<file path="src/rtl/fsmd_muldiv_if.sv">
// Start/done handshake bundle for the fsmd_muldiv shift-add multiplier / restoring divider.
interface fsmd_muldiv_if #(
  parameter int W = 8
);
  // Handshake: start is sampled on a rising edge only while ready=1. mode/xin/yin
  // are captured on that same edge. done is a one-cycle pulse, and res_hi/res_lo/dz
  // are valid in that cycle and hold until the next completion.
  logic         start;
  logic         mode;
  logic [W-1:0] xin;
  logic [W-1:0] yin;
  logic         done;
  logic         idle;
  logic         ready;
  logic [W-1:0] res_hi;
  logic [W-1:0] res_lo;
  logic         dz;
  logic [1:0]   dbg_state;

  modport master (
    output start, mode, xin, yin,
    input  done, idle, ready, res_hi, res_lo, dz, dbg_state
  );

  modport slave (
    input  start, mode, xin, yin,
    output done, idle, ready, res_hi, res_lo, dz, dbg_state
  );
endinterface

</file>
<file path="src/rtl/fsmd_muldiv.sv">
// Unsigned W x W multi-cycle FSMD: shift-add multiply or restoring divide, one bit per cycle.
module fsmd_muldiv #(
  parameter int W = 8
) (
  input  logic          clk,
  input  logic          rst,
  fsmd_muldiv_if.slave  bus
);
  localparam int CW = $clog2(W + 1);

  typedef enum logic [1:0] {
    S_IDLE = 2'd0,
    S_CALC = 2'd1,
    S_DONE = 2'd2
  } state_t;

  state_t        r_state;
  state_t        w_state_nxt;
  logic [CW-1:0] r_cnt;
  logic          r_mode;
  logic [W-1:0]  r_y;
  logic [W-1:0]  r_hi;
  logic [W-1:0]  r_lo;
  logic [W-1:0]  r_res_hi;
  logic [W-1:0]  r_res_lo;
  logic          r_dz;

  logic          w_ready;
  logic          w_launch;
  logic          w_div0;
  logic          w_last;
  logic [W:0]    w_sum;
  logic [W:0]    w_shift;
  logic [W+1:0]  w_diff;
  logic [W-1:0]  w_hi_nxt;
  logic [W-1:0]  w_lo_nxt;

  assign w_ready  = (r_state == S_IDLE) || (r_state == S_DONE);
  assign w_launch = w_ready && bus.start;
  assign w_div0   = bus.mode && (bus.yin == '0);
  assign w_last   = (r_state == S_CALC) && (r_cnt == CW'(1));

  // One iteration of either algorithm; {r_hi, r_lo} is the 2W-bit accumulator.
  always_comb begin
    w_sum   = {1'b0, r_hi} + (r_lo[0] ? {1'b0, r_y} : {(W+1){1'b0}});
    w_shift = {r_hi, r_lo[W-1]};
    // Extra top bit so the borrow survives even when the shifted remainder uses W+1 bits.
    w_diff  = {1'b0, w_shift} - {2'b00, r_y};
    if (r_mode) begin
      w_hi_nxt = w_diff[W+1] ? w_shift[W-1:0] : w_diff[W-1:0];
      w_lo_nxt = {r_lo[W-2:0], ~w_diff[W+1]};
    end else begin
      w_hi_nxt = w_sum[W:1];
      w_lo_nxt = {w_sum[0], r_lo[W-1:1]};
    end
  end

  always_comb begin
    w_state_nxt = r_state;
    case (r_state)
      S_IDLE:  if (bus.start) w_state_nxt = w_div0 ? S_DONE : S_CALC;
      S_CALC:  if (r_cnt == CW'(1)) w_state_nxt = S_DONE;
      S_DONE:  begin
        if (bus.start) w_state_nxt = w_div0 ? S_DONE : S_CALC;
        else           w_state_nxt = S_IDLE;
      end
      default: w_state_nxt = S_IDLE;
    endcase
  end

  always_ff @(posedge clk or negedge rst) begin
    if (!rst) r_state <= S_IDLE;
    else      r_state <= w_state_nxt;
  end

  always_ff @(posedge clk or negedge rst) begin
    if (!rst) begin
      r_cnt    <= '0;
      r_mode   <= 1'b0;
      r_y      <= '0;
      r_hi     <= '0;
      r_lo     <= '0;
      r_res_hi <= '0;
      r_res_lo <= '0;
      r_dz     <= 1'b0;
    end else if (w_launch) begin
      r_mode <= bus.mode;
      r_y    <= bus.yin;
      r_hi   <= '0;
      r_lo   <= bus.xin;
      r_cnt  <= CW'(W);
      // Divide-by-zero skips CALC, so its results are published on the capture edge.
      if (w_div0) begin
        r_res_hi <= bus.xin;
        r_res_lo <= '1;
        r_dz     <= 1'b1;
      end
    end else if (r_state == S_CALC) begin
      r_hi  <= w_hi_nxt;
      r_lo  <= w_lo_nxt;
      r_cnt <= r_cnt - CW'(1);
      if (w_last) begin
        r_res_hi <= w_hi_nxt;
        r_res_lo <= w_lo_nxt;
        r_dz     <= 1'b0;
      end
    end
  end

  assign bus.done      = (r_state == S_DONE);
  assign bus.idle      = (r_state == S_IDLE);
  assign bus.ready     = w_ready;
  assign bus.res_hi    = r_res_hi;
  assign bus.res_lo    = r_res_lo;
  assign bus.dz        = r_dz;
  assign bus.dbg_state = r_state;
endmodule
</file>
<file path="src/flat_wrapper.sv">
// flat-port wrapper written by rule: the top's interface ports become plain ports
module fsmd_muldiv_flat 
#(
  parameter int W = 8
)
  (clk, rst, bus_start, bus_mode, bus_xin, bus_yin, bus_done, bus_idle, bus_ready, bus_res_hi, bus_res_lo, bus_dz, bus_dbg_state);
  fsmd_muldiv_if #(.W(W)) bus_i ();
  input  logic clk;
  input  logic rst;
  input wire logic [$bits(bus_i.start)-1:0] bus_start;
  input wire logic [$bits(bus_i.mode)-1:0] bus_mode;
  input wire logic [$bits(bus_i.xin)-1:0] bus_xin;
  input wire logic [$bits(bus_i.yin)-1:0] bus_yin;
  output wire logic [$bits(bus_i.done)-1:0] bus_done;
  output wire logic [$bits(bus_i.idle)-1:0] bus_idle;
  output wire logic [$bits(bus_i.ready)-1:0] bus_ready;
  output wire logic [$bits(bus_i.res_hi)-1:0] bus_res_hi;
  output wire logic [$bits(bus_i.res_lo)-1:0] bus_res_lo;
  output wire logic [$bits(bus_i.dz)-1:0] bus_dz;
  output wire logic [$bits(bus_i.dbg_state)-1:0] bus_dbg_state;
  assign bus_i.start = bus_start;
  assign bus_i.mode = bus_mode;
  assign bus_i.xin = bus_xin;
  assign bus_i.yin = bus_yin;
  assign bus_done = bus_i.done;
  assign bus_idle = bus_i.idle;
  assign bus_ready = bus_i.ready;
  assign bus_res_hi = bus_i.res_hi;
  assign bus_res_lo = bus_i.res_lo;
  assign bus_dz = bus_i.dz;
  assign bus_dbg_state = bus_i.dbg_state;
  fsmd_muldiv #(.W(W)) u_core (.clk(clk), .rst(rst), .bus(bus_i));
endmodule
</file>
<file path="config.mk">
export PLATFORM = asap7
export DESIGN_NAME = fsmd_muldiv_flat
export DESIGN_NICKNAME = d
export VERILOG_FILES = /design/src/rtl/fsmd_muldiv_if.sv /design/src/rtl/fsmd_muldiv.sv /design/src/flat_wrapper.sv
export SDC_FILE = /design/constraint.sdc
export NUM_CORES = 1
export LEC_CHECK = 0
export BUFFER_PORTS_ARGS = -buffer_cell BUFx2_ASAP7_75t_R
export CORE_ASPECT_RATIO = 1.25
export CORE_MARGIN = 2
export CORE_UTILIZATION = 64
export CORNER = BC
export CTS_CLUSTER_DIAMETER = 8
export CTS_CLUSTER_SIZE = 28
export DETAILED_ROUTE_END_ITERATION = 10
export GPL_TIMING_DRIVEN = 0
export PLACE_DENSITY = 0.86
export SETUP_SLACK_MARGIN = 2.0
export SYNTH_ARGS = -nofsm -noshare
export SYNTH_HDL_FRONTEND = slang
export SYNTH_SLANG_ARGS = --single-unit
</file>
<file path="constraint.sdc">
# times in ps, capacitances in fF
create_clock -name clk -period 960 [get_ports clk]
set_input_delay 144 -clock clk [delete_from_list [all_inputs] [get_ports clk]]
set_output_delay 144 -clock clk [all_outputs]
set_load 5 [all_outputs]
</file>
# == Yosys cells after proc, flatten, opt, wreduce, memory -nomap -nowiden ==
# Index checks and enable logic that the tools add are counted.
# Widths: inputs -> output; s select.
# word_totals
input_bits,20
regBits,48
out_inout_bits,22
# op_classes
n_mux,27
add_sub_neg,3
eq_ne,6
bitwise,1
n_reduce_logical,10
# op_table
op,count
$mux 8,16
$sub 9x8->10,1
$add 8x9->9,1
$logic_not 8->1,1
$mux 2,4
$mux 4,2
$pmux 2 s3,1
$eq 4x1->1 const B,1
$mux 1,4
$ne 2x2->1 const B,2
$reduce_bool 2->1,2
$sub 4x1->4 const B,1
$logic_and 1x1->1,3
$reduce_and 3->1,1
$eq 2x1->1 const B,1
$eq 2x2->1 const B,1
$logic_not 2->1,1
$ne 2x1->1 const B,1
$reduce_and 2->1,1
$logic_or 1x1->1,1
$not 1->1,1

# == Logic depth before layout (Yosys ltp) ==
# Gate-level depths: netlist of run 1.
# logic_depth
depth_word,6
depth_mapped,12
ltp_nobuf,11

# == Least setup slack after synthesis of run 1 ==
# Ideal clock, no wire load.
# synth_path
path_type,register to register
startpoint,register u_core.r_lo[0]
endpoint,register u_core.r_hi[6]
setup_slack_ps,627.4
path_buffers,1
t_required_ps,945.1
arrival_ps,317.6
stages_incl_launch_ff,13
path_cell_list,DFFASRHQNx1 BUFx2 OR3x1 FAx1 FAx1 OR2x2 AND2x2 OA222x2 MAJx2 AO21x1 XNOR2x2 AO221x1 AO32x1
# synth_between
elab_chain_cells,5
# synth_rtl
item,line,source
from (decl),fsmd_muldiv.sv:23,logic [W-1:0] r_lo;
from (signal assigned),fsmd_muldiv.sv:90,r_lo <= bus.xin;
from (signal assigned),fsmd_muldiv.sv:100,r_lo <= w_lo_nxt;
$mux 8,fsmd_muldiv.sv:45,"w_sum = {1'b0, r_hi} + (r_lo[0] ? {1'b0, r_y} : {(W+1){1'b0}});"
$add 8x9->9,fsmd_muldiv.sv:45,
$mux 8,fsmd_muldiv.sv:49,if (r_mode) begin
$mux 8,fsmd_muldiv.sv:98,end else if (r_state == S_CALC) begin
$mux 8,fsmd_muldiv.sv:86,end else if (w_launch) begin
to (signal assigned),fsmd_muldiv.sv:99,r_hi <= w_hi_nxt;
to (decl),fsmd_muldiv.sv:22,logic [W-1:0] r_hi;
# No other way between the ends. The select of a mux whose other input is x is not followed.
# A chain may end at the register's enable or synchronous reset.

# == Worst setup path after layout of run 1 ==
# Same ends and word-level chain as after synthesis.

==> impl_metrics.py, run 1 <==
metrics = {
    "timing": {
        "setup-violations-final": 0,
        "unrepaired_setup_endpoints_after_global_routing": "false",
        "final.setup_skew_ps": 4.53,
        "final.min_clock_period_ps": 359,
        "worst_pin_slew_ps": 162,
        "totalNegativeSetupSlack_ps": 0,
        "max-slew-margin-rel_pct": 49.5,
        "final-hold-violation-count": 0,
        "finalWorstSetupSlack_ps": 601,
        "fmaxAchievable_mhz": 2790,
        "final-max-slew-violation-count": 0,
        "timing.final.crit_share_pct": 37.4,
    },
    "clock_tree": {
        "cts_tree": "built",
        "clock_path_buffers": 2,
        "tritoncts.num_buffers": 5,
        "post_cts.resized_instances": 0,
        "htreeDepth": 2,
        "cts.hold.buffers_added": 0,
        "cts_root_buffer": "BUFx2",
        "cts.repair_timing.setup_buffer_count": 0,
        "clock-sinks": 48,
        "clk_pin_slew_worst_paths_ps": 30,
        "insertion_delay_ps": 42,
    },
    "drt": {
        "ant_nets": 0,
        "drt-pass1-iter-count": 4,
        "remaining_drc_errors": 0,
        "via_count": 3828,
        "routed_wire_length_per_instance_um": 2.06,
        "routed_via_density": 7.09,
        "drt-initial-drc-count": 141,
        "drt_wl_total_mm": 1.12,
    },
    "global_routing": {
        "grt.overflow.total": 0,
        "pin_count_of_the_biggest_net_entering_global_routing": 49,
        "grt_pass1_vias": 3611,
        "grt_pass1_wl_mm": 1.77,
        "grt_usage_pct": 8.28,
    },
    "cells_and_area": {
        "post_layout_nonfiller_instances": 540,
        "fin_util_pct": 77.9,
        "growth_of_design_area_from_synthesis_to_finish_pct": 15.5,
        "antennaDiodeCount": 0,
        "share_of_final_layout_standard_cells_stronger_than_drive_strength_1_pct": 34.9,
        "final_net_count": 492,
    },
    "yosys": {
        "yosys_warnings": 1,
        "synth_area_um2": 49.5,
        "synth_cells": 375,
        "synth_cell_types": 37,
        "syn_avg_cell_area_um2": 0.132,
        "yosys_most_used_dff": "DFFASRHQNx1",
        "seq_area_frac_synth_pct": 36.7,
        "yosys_register_bits": 48,
        "async_reset_ff_share_pct": 100,
    },
    "power_and_ir_drop": {
        "switching_power_mw": 0.301,
        "power.sequential.fraction_pct": 22.5,
        "internal_power_mw": 0.402,
        "swShare_pct": 42.8,
        "p_per_area_mw_per_mm2": 12300,
        "p_leak_nw": 30.3,
        "combPwrFrac_pct": 72.1,
        "peakVddDrop_mv": 2.45,
        "power_frac_clock_pct": 5.3,
    },
    "placed_design": {
        "hpwl_after_detailed_placement_um": 891,
        "numPortBuffers": 40,
        "placed_cells": 532,
        "gp_congestion": 0.609,
        "placement.setup.worst_slack_ps": 604,
    },
    "critical_path": {
        "reg2regPathDepth": 12,
        "setup.worst_path.class": "reg -> reg",
        "worst-endpoint-arrival_ps": 390,
        "element_type_at_the_critical_path_start": "flip-flop",
        "crit_fanout": 10,
        "data_required_time_at_the_worst_endpoint_ps": 991,
        "endpoint_kind": "flip-flop",
    },
    "outcome": {
        "outcome": "completed",
    },
    "floorplan": {
        "floorplan.die_area_um2": 164,
        "die_height_um": 13.8,
        "floorplan.initialDensity_pct": 67.4,
        "count_of_boundary_i_o_pins": 42,
        "design.core.area_um2": 73.5,
        "core.rowCount": 35,
        "horiz_die_dim_um": 11.9,
    },
    "flow_run": {
        "cap_viol_max_count": 0,
    },
    "min_path": {
        "worst_hold_path.num_cells": 1,
        "hold_path_class": "reg -> reg",
    },
}
==> critical path, stage by stage (launching register included) <==
cell         delay, ps
DFFASRHQNx1         57
BUFx2               31
OR3x1               29
FAx1                34
FAx1                35
OR2x2               26
AND2x2              14
OA222x2             23
MAJx2               20
AO21x1              15
XNOR2x2             21
AO221x1             24
AO32x1              19
==> flip-flops by register name, summed over array words and instances, names as in the netlist <==
register and count:
u_core.r_mode 1, u_core.r_lo 8, u_core.bus.dz 1, u_core.r_hi 8, u_core.r_cnt 4, u_core.r_y 8
u_core.bus.res_hi 8, u_core.bus.dbg_state 2, u_core.bus.res_lo 8
==> stage by stage <==
step | power (mW) | instance area (um^2) | hold slack (ps)
finish | 0.703 | 57.2 | 39.4
CTS | 0.700 | 57.2 | 39.4
global placement | 0.658 | 56.6 | 38.5
floorplan | 0.598 | 51.6 | 37.3
global route | 0.725 | 57.2 | 40.2
detailed placement | 0.663 | 56.6 | 39.7
==> layout make-up <==
cell class | instances | area (um^2)
Multi-Input combinational cell | 250 | 26.8
Sequential cell | 48 | 18.2
Fill cell | 422 | 16.2
Timing Repair Buffer | 40 | 2.92
Buffer | 26 | 2.30
Inverter | 50 | 2.20
Tie cell | 48 | 2.10
Tap cell | 70 | 2.04
Clock buffer | 8 | 0.685
==> metal layers <==
layer	global-route usage, %	wire [um]
M7	0	0
M6	0	0
M5	2.87	59
M4	2.00	128
M3	19.3	618
M2	15.6	308
==> placed cells by master (no fill, tap or decap), types with 14 or more instances in the layout <==
cell,n
OR3x1,24
DFFASRHQNx1,48
XNOR2x2,14
BUFx2,67
AND2x2,27
AO21x1,42
NAND2x1,18
OA21x2,20
TIEHIx1,48
INVx1,49
==> synthesized netlist by cell type (8+ instances only) <==
master | count | area [um^2]
OAI21x1 | 9 | 1.05
DFFASRHQNx1 | 48 | 18.2
NOR2x1 | 10 | 0.875
NAND2x1 | 18 | 1.57
INVx1 | 49 | 2.14
OR2x2 | 8 | 0.700
AO21x1 | 42 | 3.67
AND3x1 | 13 | 1.14
AO32x1 | 13 | 1.52
AND2x2 | 27 | 2.36
OA21x2 | 20 | 2.04
XNOR2x2 | 14 | 2.25
BUFx2 | 20 | 1.46
OR3x1 | 24 | 2.10
==> path summary, 6_finish.rpt <==
kind / start / slack, ps / end
setup / recovery: u_core.r_lo[0]$_DFFE_PN0P_ / 601 / u_core.r_hi[6]$_DFFE_PN0P_
min in group asynchronous: rst / 129 / u_core.bus.res_lo[4]$_DFFE_PN0P_
max in group asynchronous: rst / 796 / u_core.r_hi[7]$_DFFE_PN0P_
setup reg to reg: u_core.r_lo[0]$_DFFE_PN0P_ / 601 / u_core.r_hi[6]$_DFFE_PN0P_
hold reg to reg: u_core.bus.res_hi[0]$_DFFE_PN0P_ / 39 / u_core.bus.res_hi[0]$_DFFE_PN0P_
hold / removal: u_core.bus.res_hi[0]$_DFFE_PN0P_ / 39 / u_core.bus.res_hi[0]$_DFFE_PN0P_
==> power by group through the flow <==
stage	logic (mW)	clock network [mW]	registers, mW
finish	0.507	0.0376	0.158
detailed placement	0.503	0	0.161
global route	0.525	0.0399	0.160
global placement	0.498	0	0.160
CTS	0.505	0.0378	0.158
floorplan	0.441	0	0.157
==> cells by family after synthesis <==
group | count (synthesis) | synth area share [%]
compound gates | 112 | 24.9
xor+xnor | 22 | 7.21
fa+ha+maj | 8 | 2.56
buf+inv | 76 | 9.09
flops | 48 | 36.7
other cells | 1 | 0.0883
simple gates | 108 | 19.5
Note: power is estimated with default switching activity, not from simulation.
==> inputs of run 2 (changes only) <==
CORE_UTILIZATION = 60   (was 64)
PLACE_DENSITY = 0.82   (was 0.86)
clock period = 340 ps   (was 960 ps; I/O delays follow)
==> impl_metrics.py, run 2 (synthesis gave the netlist of run 1 again) <==
metrics = {
    "critical_path": {
        "setup.worst_path.class": "reg -> reg",
        "element_type_at_the_critical_path_start": "flip-flop",
        "cp_cell_sequence": "BUFx6f, OR3x1, FAx1, FAx1, OR2x2, AND2x2, OA222x2, MAJx2, AO21x1, XNOR2x2, AO221x1, AO32x1",
        "r2r-end": "u_core.r_hi[6]$_DFFE_PN0P_",
        "r2r_setup_slack_ps": 9,
        "cp.depth": 12,
        "data_required_time_at_the_worst_endpoint_ps": 370,
        "reg2regPathDepth": 12,
        "timing.critical_path.slowest_stage_cell": "DFFASRHQNx1",
        "cpPeakStageDelay_ps": 57,
        "endpoint": "u_core.r_hi[6]$_DFFE_PN0P_",
        "crit_fanout": 4,
        "r2r-start": "u_core.r_lo[0]$_DFFE_PN0P_",
        "timing.critical_path.buf_inv": 1,
        "cp_top_family": "compound AO/OA/AOI/OAI gates",
        "worst_setup_path_startpoint": "u_core.r_lo[0]$_DFFE_PN0P_",
        "endpoint_kind": "flip-flop",
        "cp_common_cell": "FAx1",
        "worst-endpoint-arrival_ps": 362,
    },
    "outcome": {
        "outcome": "completed",
    },
    "drt": {
        "ant_nets": 0,
        "routed_via_density": 6.89,
        "drt_wl_total_mm": 1.11,
        "via_count": 3780,
        "drt-pass1-iter-count": 3,
        "drt-initial-drc-count": 126,
        "routed_wire_length_per_instance_um": 2.03,
        "remaining_drc_errors": 0,
    },
    "global_routing": {
        "pin_count_of_the_biggest_net_entering_global_routing": 49,
        "grt.overflow.total": 0,
        "grt_pass1_vias": 3471,
        "grt_pass1_wl_mm": 1.74,
        "grt_usage_pct": 7.80,
    },
    "min_path": {
        "worst_hold_path.num_cells": 3,
        "hold_path_class": "in -> reg",
    },
    "cells_and_area": {
        "antennaDiodeCount": 0,
        "share_of_final_layout_standard_cells_stronger_than_drive_strength_1_pct": 35.6,
        "fin_util_pct": 72.1,
        "commonest_non_fill_non_tap_cells_in_the_layout": "BUFx2, INVx1, DFFASRHQNx1, TIEHIx1, AO21x1",
        "num-fill-cells": 481,
        "finalInstanceArea_um2": 58.0,
        "final_net_count": 497,
        "growth_of_design_area_from_synthesis_to_finish_pct": 17.0,
        "mostFrequentLayoutCell": "BUFx2",
    },
    "power_and_ir_drop": {
        "peakVddDrop_mv": 7.39,
        "power_frac_clock_pct": 5.8,
        "combPwrFrac_pct": 72.1,
        "switching_power_mw": 0.855,
        "p_per_area_mw_per_mm2": 34700,
        "swShare_pct": 42.5,
        "power.sequential.fraction_pct": 22.2,
        "internal_power_mw": 1.16,
        "p_leak_nw": 31.0,
    },
    "placed_design": {
        "post_dp_cell_area_um2": 56.7,
        "gp_congestion": 0.598,
        "numPortBuffers": 40,
        "hpwl_after_detailed_placement_um": 859,
        "placement.setup.worst_slack_ps": -17.7,
    },
    "clock_tree": {
        "insertion_delay_ps": 43,
        "htreeDepth": 2,
        "cts_tree": "built",
        "clock_path_buffers": 2,
        "cts_root_buffer": "BUFx2",
        "clock-sinks": 48,
        "tritoncts.num_buffers": 5,
        "clk_pin_slew_worst_paths_ps": 31,
    },
    "floorplan": {
        "core.rowCount": 37,
        "floorplan.die_area_um2": 172,
        "floorplan.initialDensity_pct": 61.6,
        "count_of_boundary_i_o_pins": 42,
        "horiz_die_dim_um": 12.1,
        "die_height_um": 14.2,
        "design.core.area_um2": 80.4,
    },
    "timing": {
        "timing.final.crit_share_pct": 97.5,
        "final.min_clock_period_ps": 331,
        "final-hold-violation-count": 0,
        "holdWs_ps": 19.7,
        "setup-violations-final": 0,
        "max-slew-margin-rel_pct": 44.0,
        "unrepaired_setup_endpoints_after_global_routing": "true",
        "final-max-slew-violation-count": 0,
        "worst_pin_slew_ps": 179,
        "final.setup_skew_ps": 5.09,
        "fmaxAchievable_mhz": 3020,
        "finalWorstSetupSlack_ps": 8.53,
    },
    "flow_run": {
        "cap_viol_max_count": 0,
    },
}
run 2: cell types whose count changed in the layout (fill, tap and decap cells not counted):
cell / delta
BUFx8: +1
BUFx6f: +1
BUFx2: -3
BUFx3: +5
INVx3: +1
run 2: metal layers:
layer	track usage, %	wire length, um
M7	0	0
M6	0	0
M5	2.44	47
M4	1.91	112
M3	17.9	610
M2	15.3	340
run 2: power by group through the flow:
stage,Sequential [mW],Combinational (mW),Clock (mW)
3_5_place_dp,0.453,1.42,0
2_1_floorplan,0.444,1.24,0
4_1_cts,0.446,1.44,0.117
3_3_place_gp,0.451,1.41,0
5_1_grt,0.453,1.50,0.124
6_report,0.447,1.45,0.116
run 2: what timing repair did:
| action | 4_1_cts | 5_1_grt |
|---|---|---|
| gates resized for setup | 2 | 0 |
| endpoints found under the setup margin | 2 | 2 |
| hold buffers | 0 | 0 |
| endpoints found under the hold margin | 0 | 0 |
| pin swaps | 2 | 1 |
| setup buffers | 4 | 1 |
run 2: cell type report:
| type | instances | area, um^2 | share of cell area [%] |
|---|---|---|---|
| repair buffers | 45 | 3.35 | 5.78 |
| inverters | 50 | 2.20 | 3.80 |
| clock inverters | 1 | 0.0729 | 0.126 |
| flip-flops and latches | 48 | 18.2 | 31.4 |
| tie cells | 48 | 2.10 | 3.62 |
| clock buffers | 7 | 0.714 | 1.23 |
| plain buffers | 26 | 2.38 | 4.10 |
| well taps | 74 | 2.16 | 3.72 |
| multi-input cells | 250 | 26.8 | 46.2 |
run 2: through the flow:
step	cells	power, mW	TNS [ps]
finish	549	2.01	0
global route	549	2.08	-0.261
CTS	548	2.00	0
detailed placement	536	1.87	-31.1
global placement	536	1.86	-23.3
floorplan	422	1.69	0
run 2: how the worst min path moves through the flow:
stage | start | endpoint | slack [ps]
floorplan | rst | u_core.bus.dbg_state[0]$_DFFE_PN0P_ | 34
global placement | u_core.bus.res_hi[0]$_DFFE_PN0P_ | u_core.bus.res_hi[0]$_DFFE_PN0P_ | 39
detailed placement | u_core.bus.res_hi[0]$_DFFE_PN0P_ | u_core.bus.res_hi[0]$_DFFE_PN0P_ | 39
CTS | bus_xin[3] | u_core.bus.res_hi[3]$_DFFE_PN0P_ | 18
global route | bus_xin[3] | u_core.bus.res_hi[3]$_DFFE_PN0P_ | 17
finish | bus_xin[3] | u_core.bus.res_hi[3]$_DFFE_PN0P_ | 20
run 2: tightest hold or removal path, stage by stage:
cell	delay, ps
BUFx2	12
AOI22x1	8
OAI21x1	6
==> inputs of run 3 (changes only) <==
BUFFER_PORTS_ARGS = -buffer_cell BUFx4_ASAP7_75t_R   (was -buffer_cell BUFx2_ASAP7_75t_R)
==> impl_metrics.py, run 3 (synthesis gave the netlist of run 1 again) <==
metrics = {
    "outcome": {
        "outcome": "completed",
    },
    "floorplan": {
        "floorplan.die_area_um2": 172,
        "die_height_um": 14.2,
        "count_of_boundary_i_o_pins": 42,
        "core.rowCount": 37,
        "design.core.area_um2": 80.4,
        "floorplan.initialDensity_pct": 61.6,
        "horiz_die_dim_um": 12.1,
    },
    "placed_design": {
        "numPortBuffers": 40,
        "gp_congestion": 0.618,
        "placed_cells": 536,
        "placement.setup.worst_slack_ps": -20.3,
        "hpwl_after_detailed_placement_um": 854,
        "post_dp_cell_area_um2": 57.8,
    },
    "critical_path": {
        "endpoint_kind": "flip-flop",
        "element_type_at_the_critical_path_start": "flip-flop",
        "cpPeakStageDelay_ps": 52,
        "cp_top_family": "compound AO/OA/AOI/OAI gates",
        "setup.worst_path.class": "reg -> reg",
        "data_required_time_at_the_worst_endpoint_ps": 369,
        "worst-endpoint-arrival_ps": 361,
        "r2r_setup_slack_ps": 8,
        "reg2regPathDepth": 12,
        "worst_setup_path_startpoint": "u_core.r_lo[0]$_DFFE_PN0P_",
        "crit_fanout": 7,
        "timing.critical_path.slowest_stage_cell": "DFFASRHQNx1",
        "r2r-start": "u_core.r_lo[0]$_DFFE_PN0P_",
        "timing.critical_path.buf_inv": 2,
        "r2r-end": "u_core.r_hi[6]$_DFFE_PN0P_",
        "cp_cell_sequence": "BUFx6f, OR3x1, FAx1, FAx1, BUFx3, AO21x1, OA222x2, MAJx2, AO21x1, XNOR2x2, AO221x1, AO32x1",
    },
    "timing": {
        "timing.final.crit_share_pct": 97.6,
        "max-slew-margin-rel_pct": 64.2,
        "finalWorstSetupSlack_ps": 8.01,
        "final-hold-violation-count": 0,
        "holdWs_ps": 12.5,
        "totalNegativeSetupSlack_ps": 0,
        "setup-violations-final": 0,
        "final.min_clock_period_ps": 332,
        "worst_pin_slew_ps": 114,
        "final-max-slew-violation-count": 0,
        "final.setup_skew_ps": 3.82,
        "fmaxAchievable_mhz": 3010,
        "unrepaired_setup_endpoints_after_global_routing": "true",
    },
    "global_routing": {
        "grt_pass1_vias": 3551,
        "grt_usage_pct": 7.87,
        "grt.overflow.total": 0,
        "pin_count_of_the_biggest_net_entering_global_routing": 49,
        "grt_pass1_wl_mm": 1.76,
    },
    "clock_tree": {
        "cts_root_buffer": "BUFx2",
        "clock-sinks": 48,
        "cts.hold.buffers_added": 0,
        "insertion_delay_ps": 42,
        "clock_path_buffers": 2,
        "htreeDepth": 2,
        "tritoncts.num_buffers": 5,
        "clk_pin_slew_worst_paths_ps": 31,
        "cts_tree": "built",
    },
    "drt": {
        "drt-initial-drc-count": 98,
        "via_count": 3895,
        "drt-pass1-iter-count": 4,
        "m3RoutedLength_um": 592,
        "routed_wire_length_per_instance_um": 2.02,
        "wl_m2_um": 333,
        "ant_nets": 0,
        "routed_via_density": 7.06,
        "remaining_drc_errors": 0,
        "drt_wl_total_mm": 1.11,
        "m4WireLength_um": 134,
    },
    "cells_and_area": {
        "growth_of_design_area_from_synthesis_to_finish_pct": 19.9,
        "final_net_count": 500,
        "finalInstanceArea_um2": 59.4,
        "mostFrequentLayoutCell": "INVx1",
        "num-fill-cells": 459,
        "commonest_non_fill_non_tap_cells_in_the_layout": "INVx1, DFFASRHQNx1, TIEHIx1, AO21x1, BUFx4",
        "post_layout_nonfiller_instances": 552,
        "antennaDiodeCount": 0,
        "share_of_final_layout_standard_cells_stronger_than_drive_strength_1_pct": 36.0,
    },
    "power_and_ir_drop": {
        "peakVddDrop_mv": 7.85,
        "p_leak_nw": 32.7,
        "p_per_area_mw_per_mm2": 34500,
    },
    "min_path": {
        "hold_path_class": "in -> async",
    },
    "flow_run": {
        "cap_viol_max_count": 0,
    },
}
run 3: cell count changes in the layout (fill, tap and decap cells not counted):
cell / previous run / this run
BUFx2: 64 / 24
BUFx4: 0 / 40
BUFx3: 5 / 8
run 3: metal layers:
metal,vias up,GRT usage (%)
M1,1425,-
M2,2084,15.6
M3,326,17.7
M4,56,2.00
M5,4,2.75
M6,0,0
M7,-,0
run 3: worst max-delay path by stage:
stage	endpoint	slack, ps	depth (start not counted)
2_1_floorplan	u_core.r_hi[6]$_DFFE_PN0P_	7	12
3_3_place_gp	u_core.r_hi[6]$_DFFE_PN0P_	-19	12
3_5_place_dp	u_core.r_hi[6]$_DFFE_PN0P_	-20	12
4_1_cts	u_core.r_hi[6]$_DFFE_PN0P_	2	12
5_1_grt	u_core.r_hi[6]$_DFFE_PN0P_	0.6	12
6_report	u_core.r_hi[6]$_DFFE_PN0P_	8	12
run 3: where the power goes:
group          total [mW]  switching [mW]  internal, mW  leakage [nW]
combinational        1.49           0.707         0.782          26.6
clock               0.117          0.0689        0.0483         0.571
sequential          0.444          0.0794         0.364          5.59
total                2.05           0.855          1.19          32.7
run 3: worst reg2reg max path: stages, from the launching register on:
cell and delay [ps]:
DFFASRHQNx1 52, BUFx6f 20, OR3x1 27, FAx1 31
FAx1 30, BUFx3 21, AO21x1 14, OA222x2 24
MAJx2 19, AO21x1 15, XNOR2x2 21, AO221x1 26
AO32x1 21
run 3: per-stage QoR:
stage / util, % / total power, mW
after floorplan: - / 1.69
after global placement: 72.0 / 1.89
after detailed placement: 72.0 / 1.90
after CTS: 73.3 / 2.02
after global routing: 73.9 / 2.11
final: 73.9 / 2.05
run 3: layout make-up:
type,instances,area [um^2],area share (%)
Clock inverter,1,0.0729,0.123
Inverter,50,2.20,3.71
Buffer,26,2.38,4.00
Tap cell,74,2.16,3.63
Tie cell,48,2.10,3.53
Multi-Input combinational cell,250,26.8,45.1
Timing Repair Buffer,48,4.78,8.05
Sequential cell,48,18.2,30.6
Clock buffer,7,0.714,1.20
run 3: what timing repair did:
action / in CTS / in global routing
setup buffers: 3 / 5
endpoints found under the setup margin: 2 / 2
cloned: 0 / 0
pin swaps: 2 / 8
resized for setup: 0 / 2
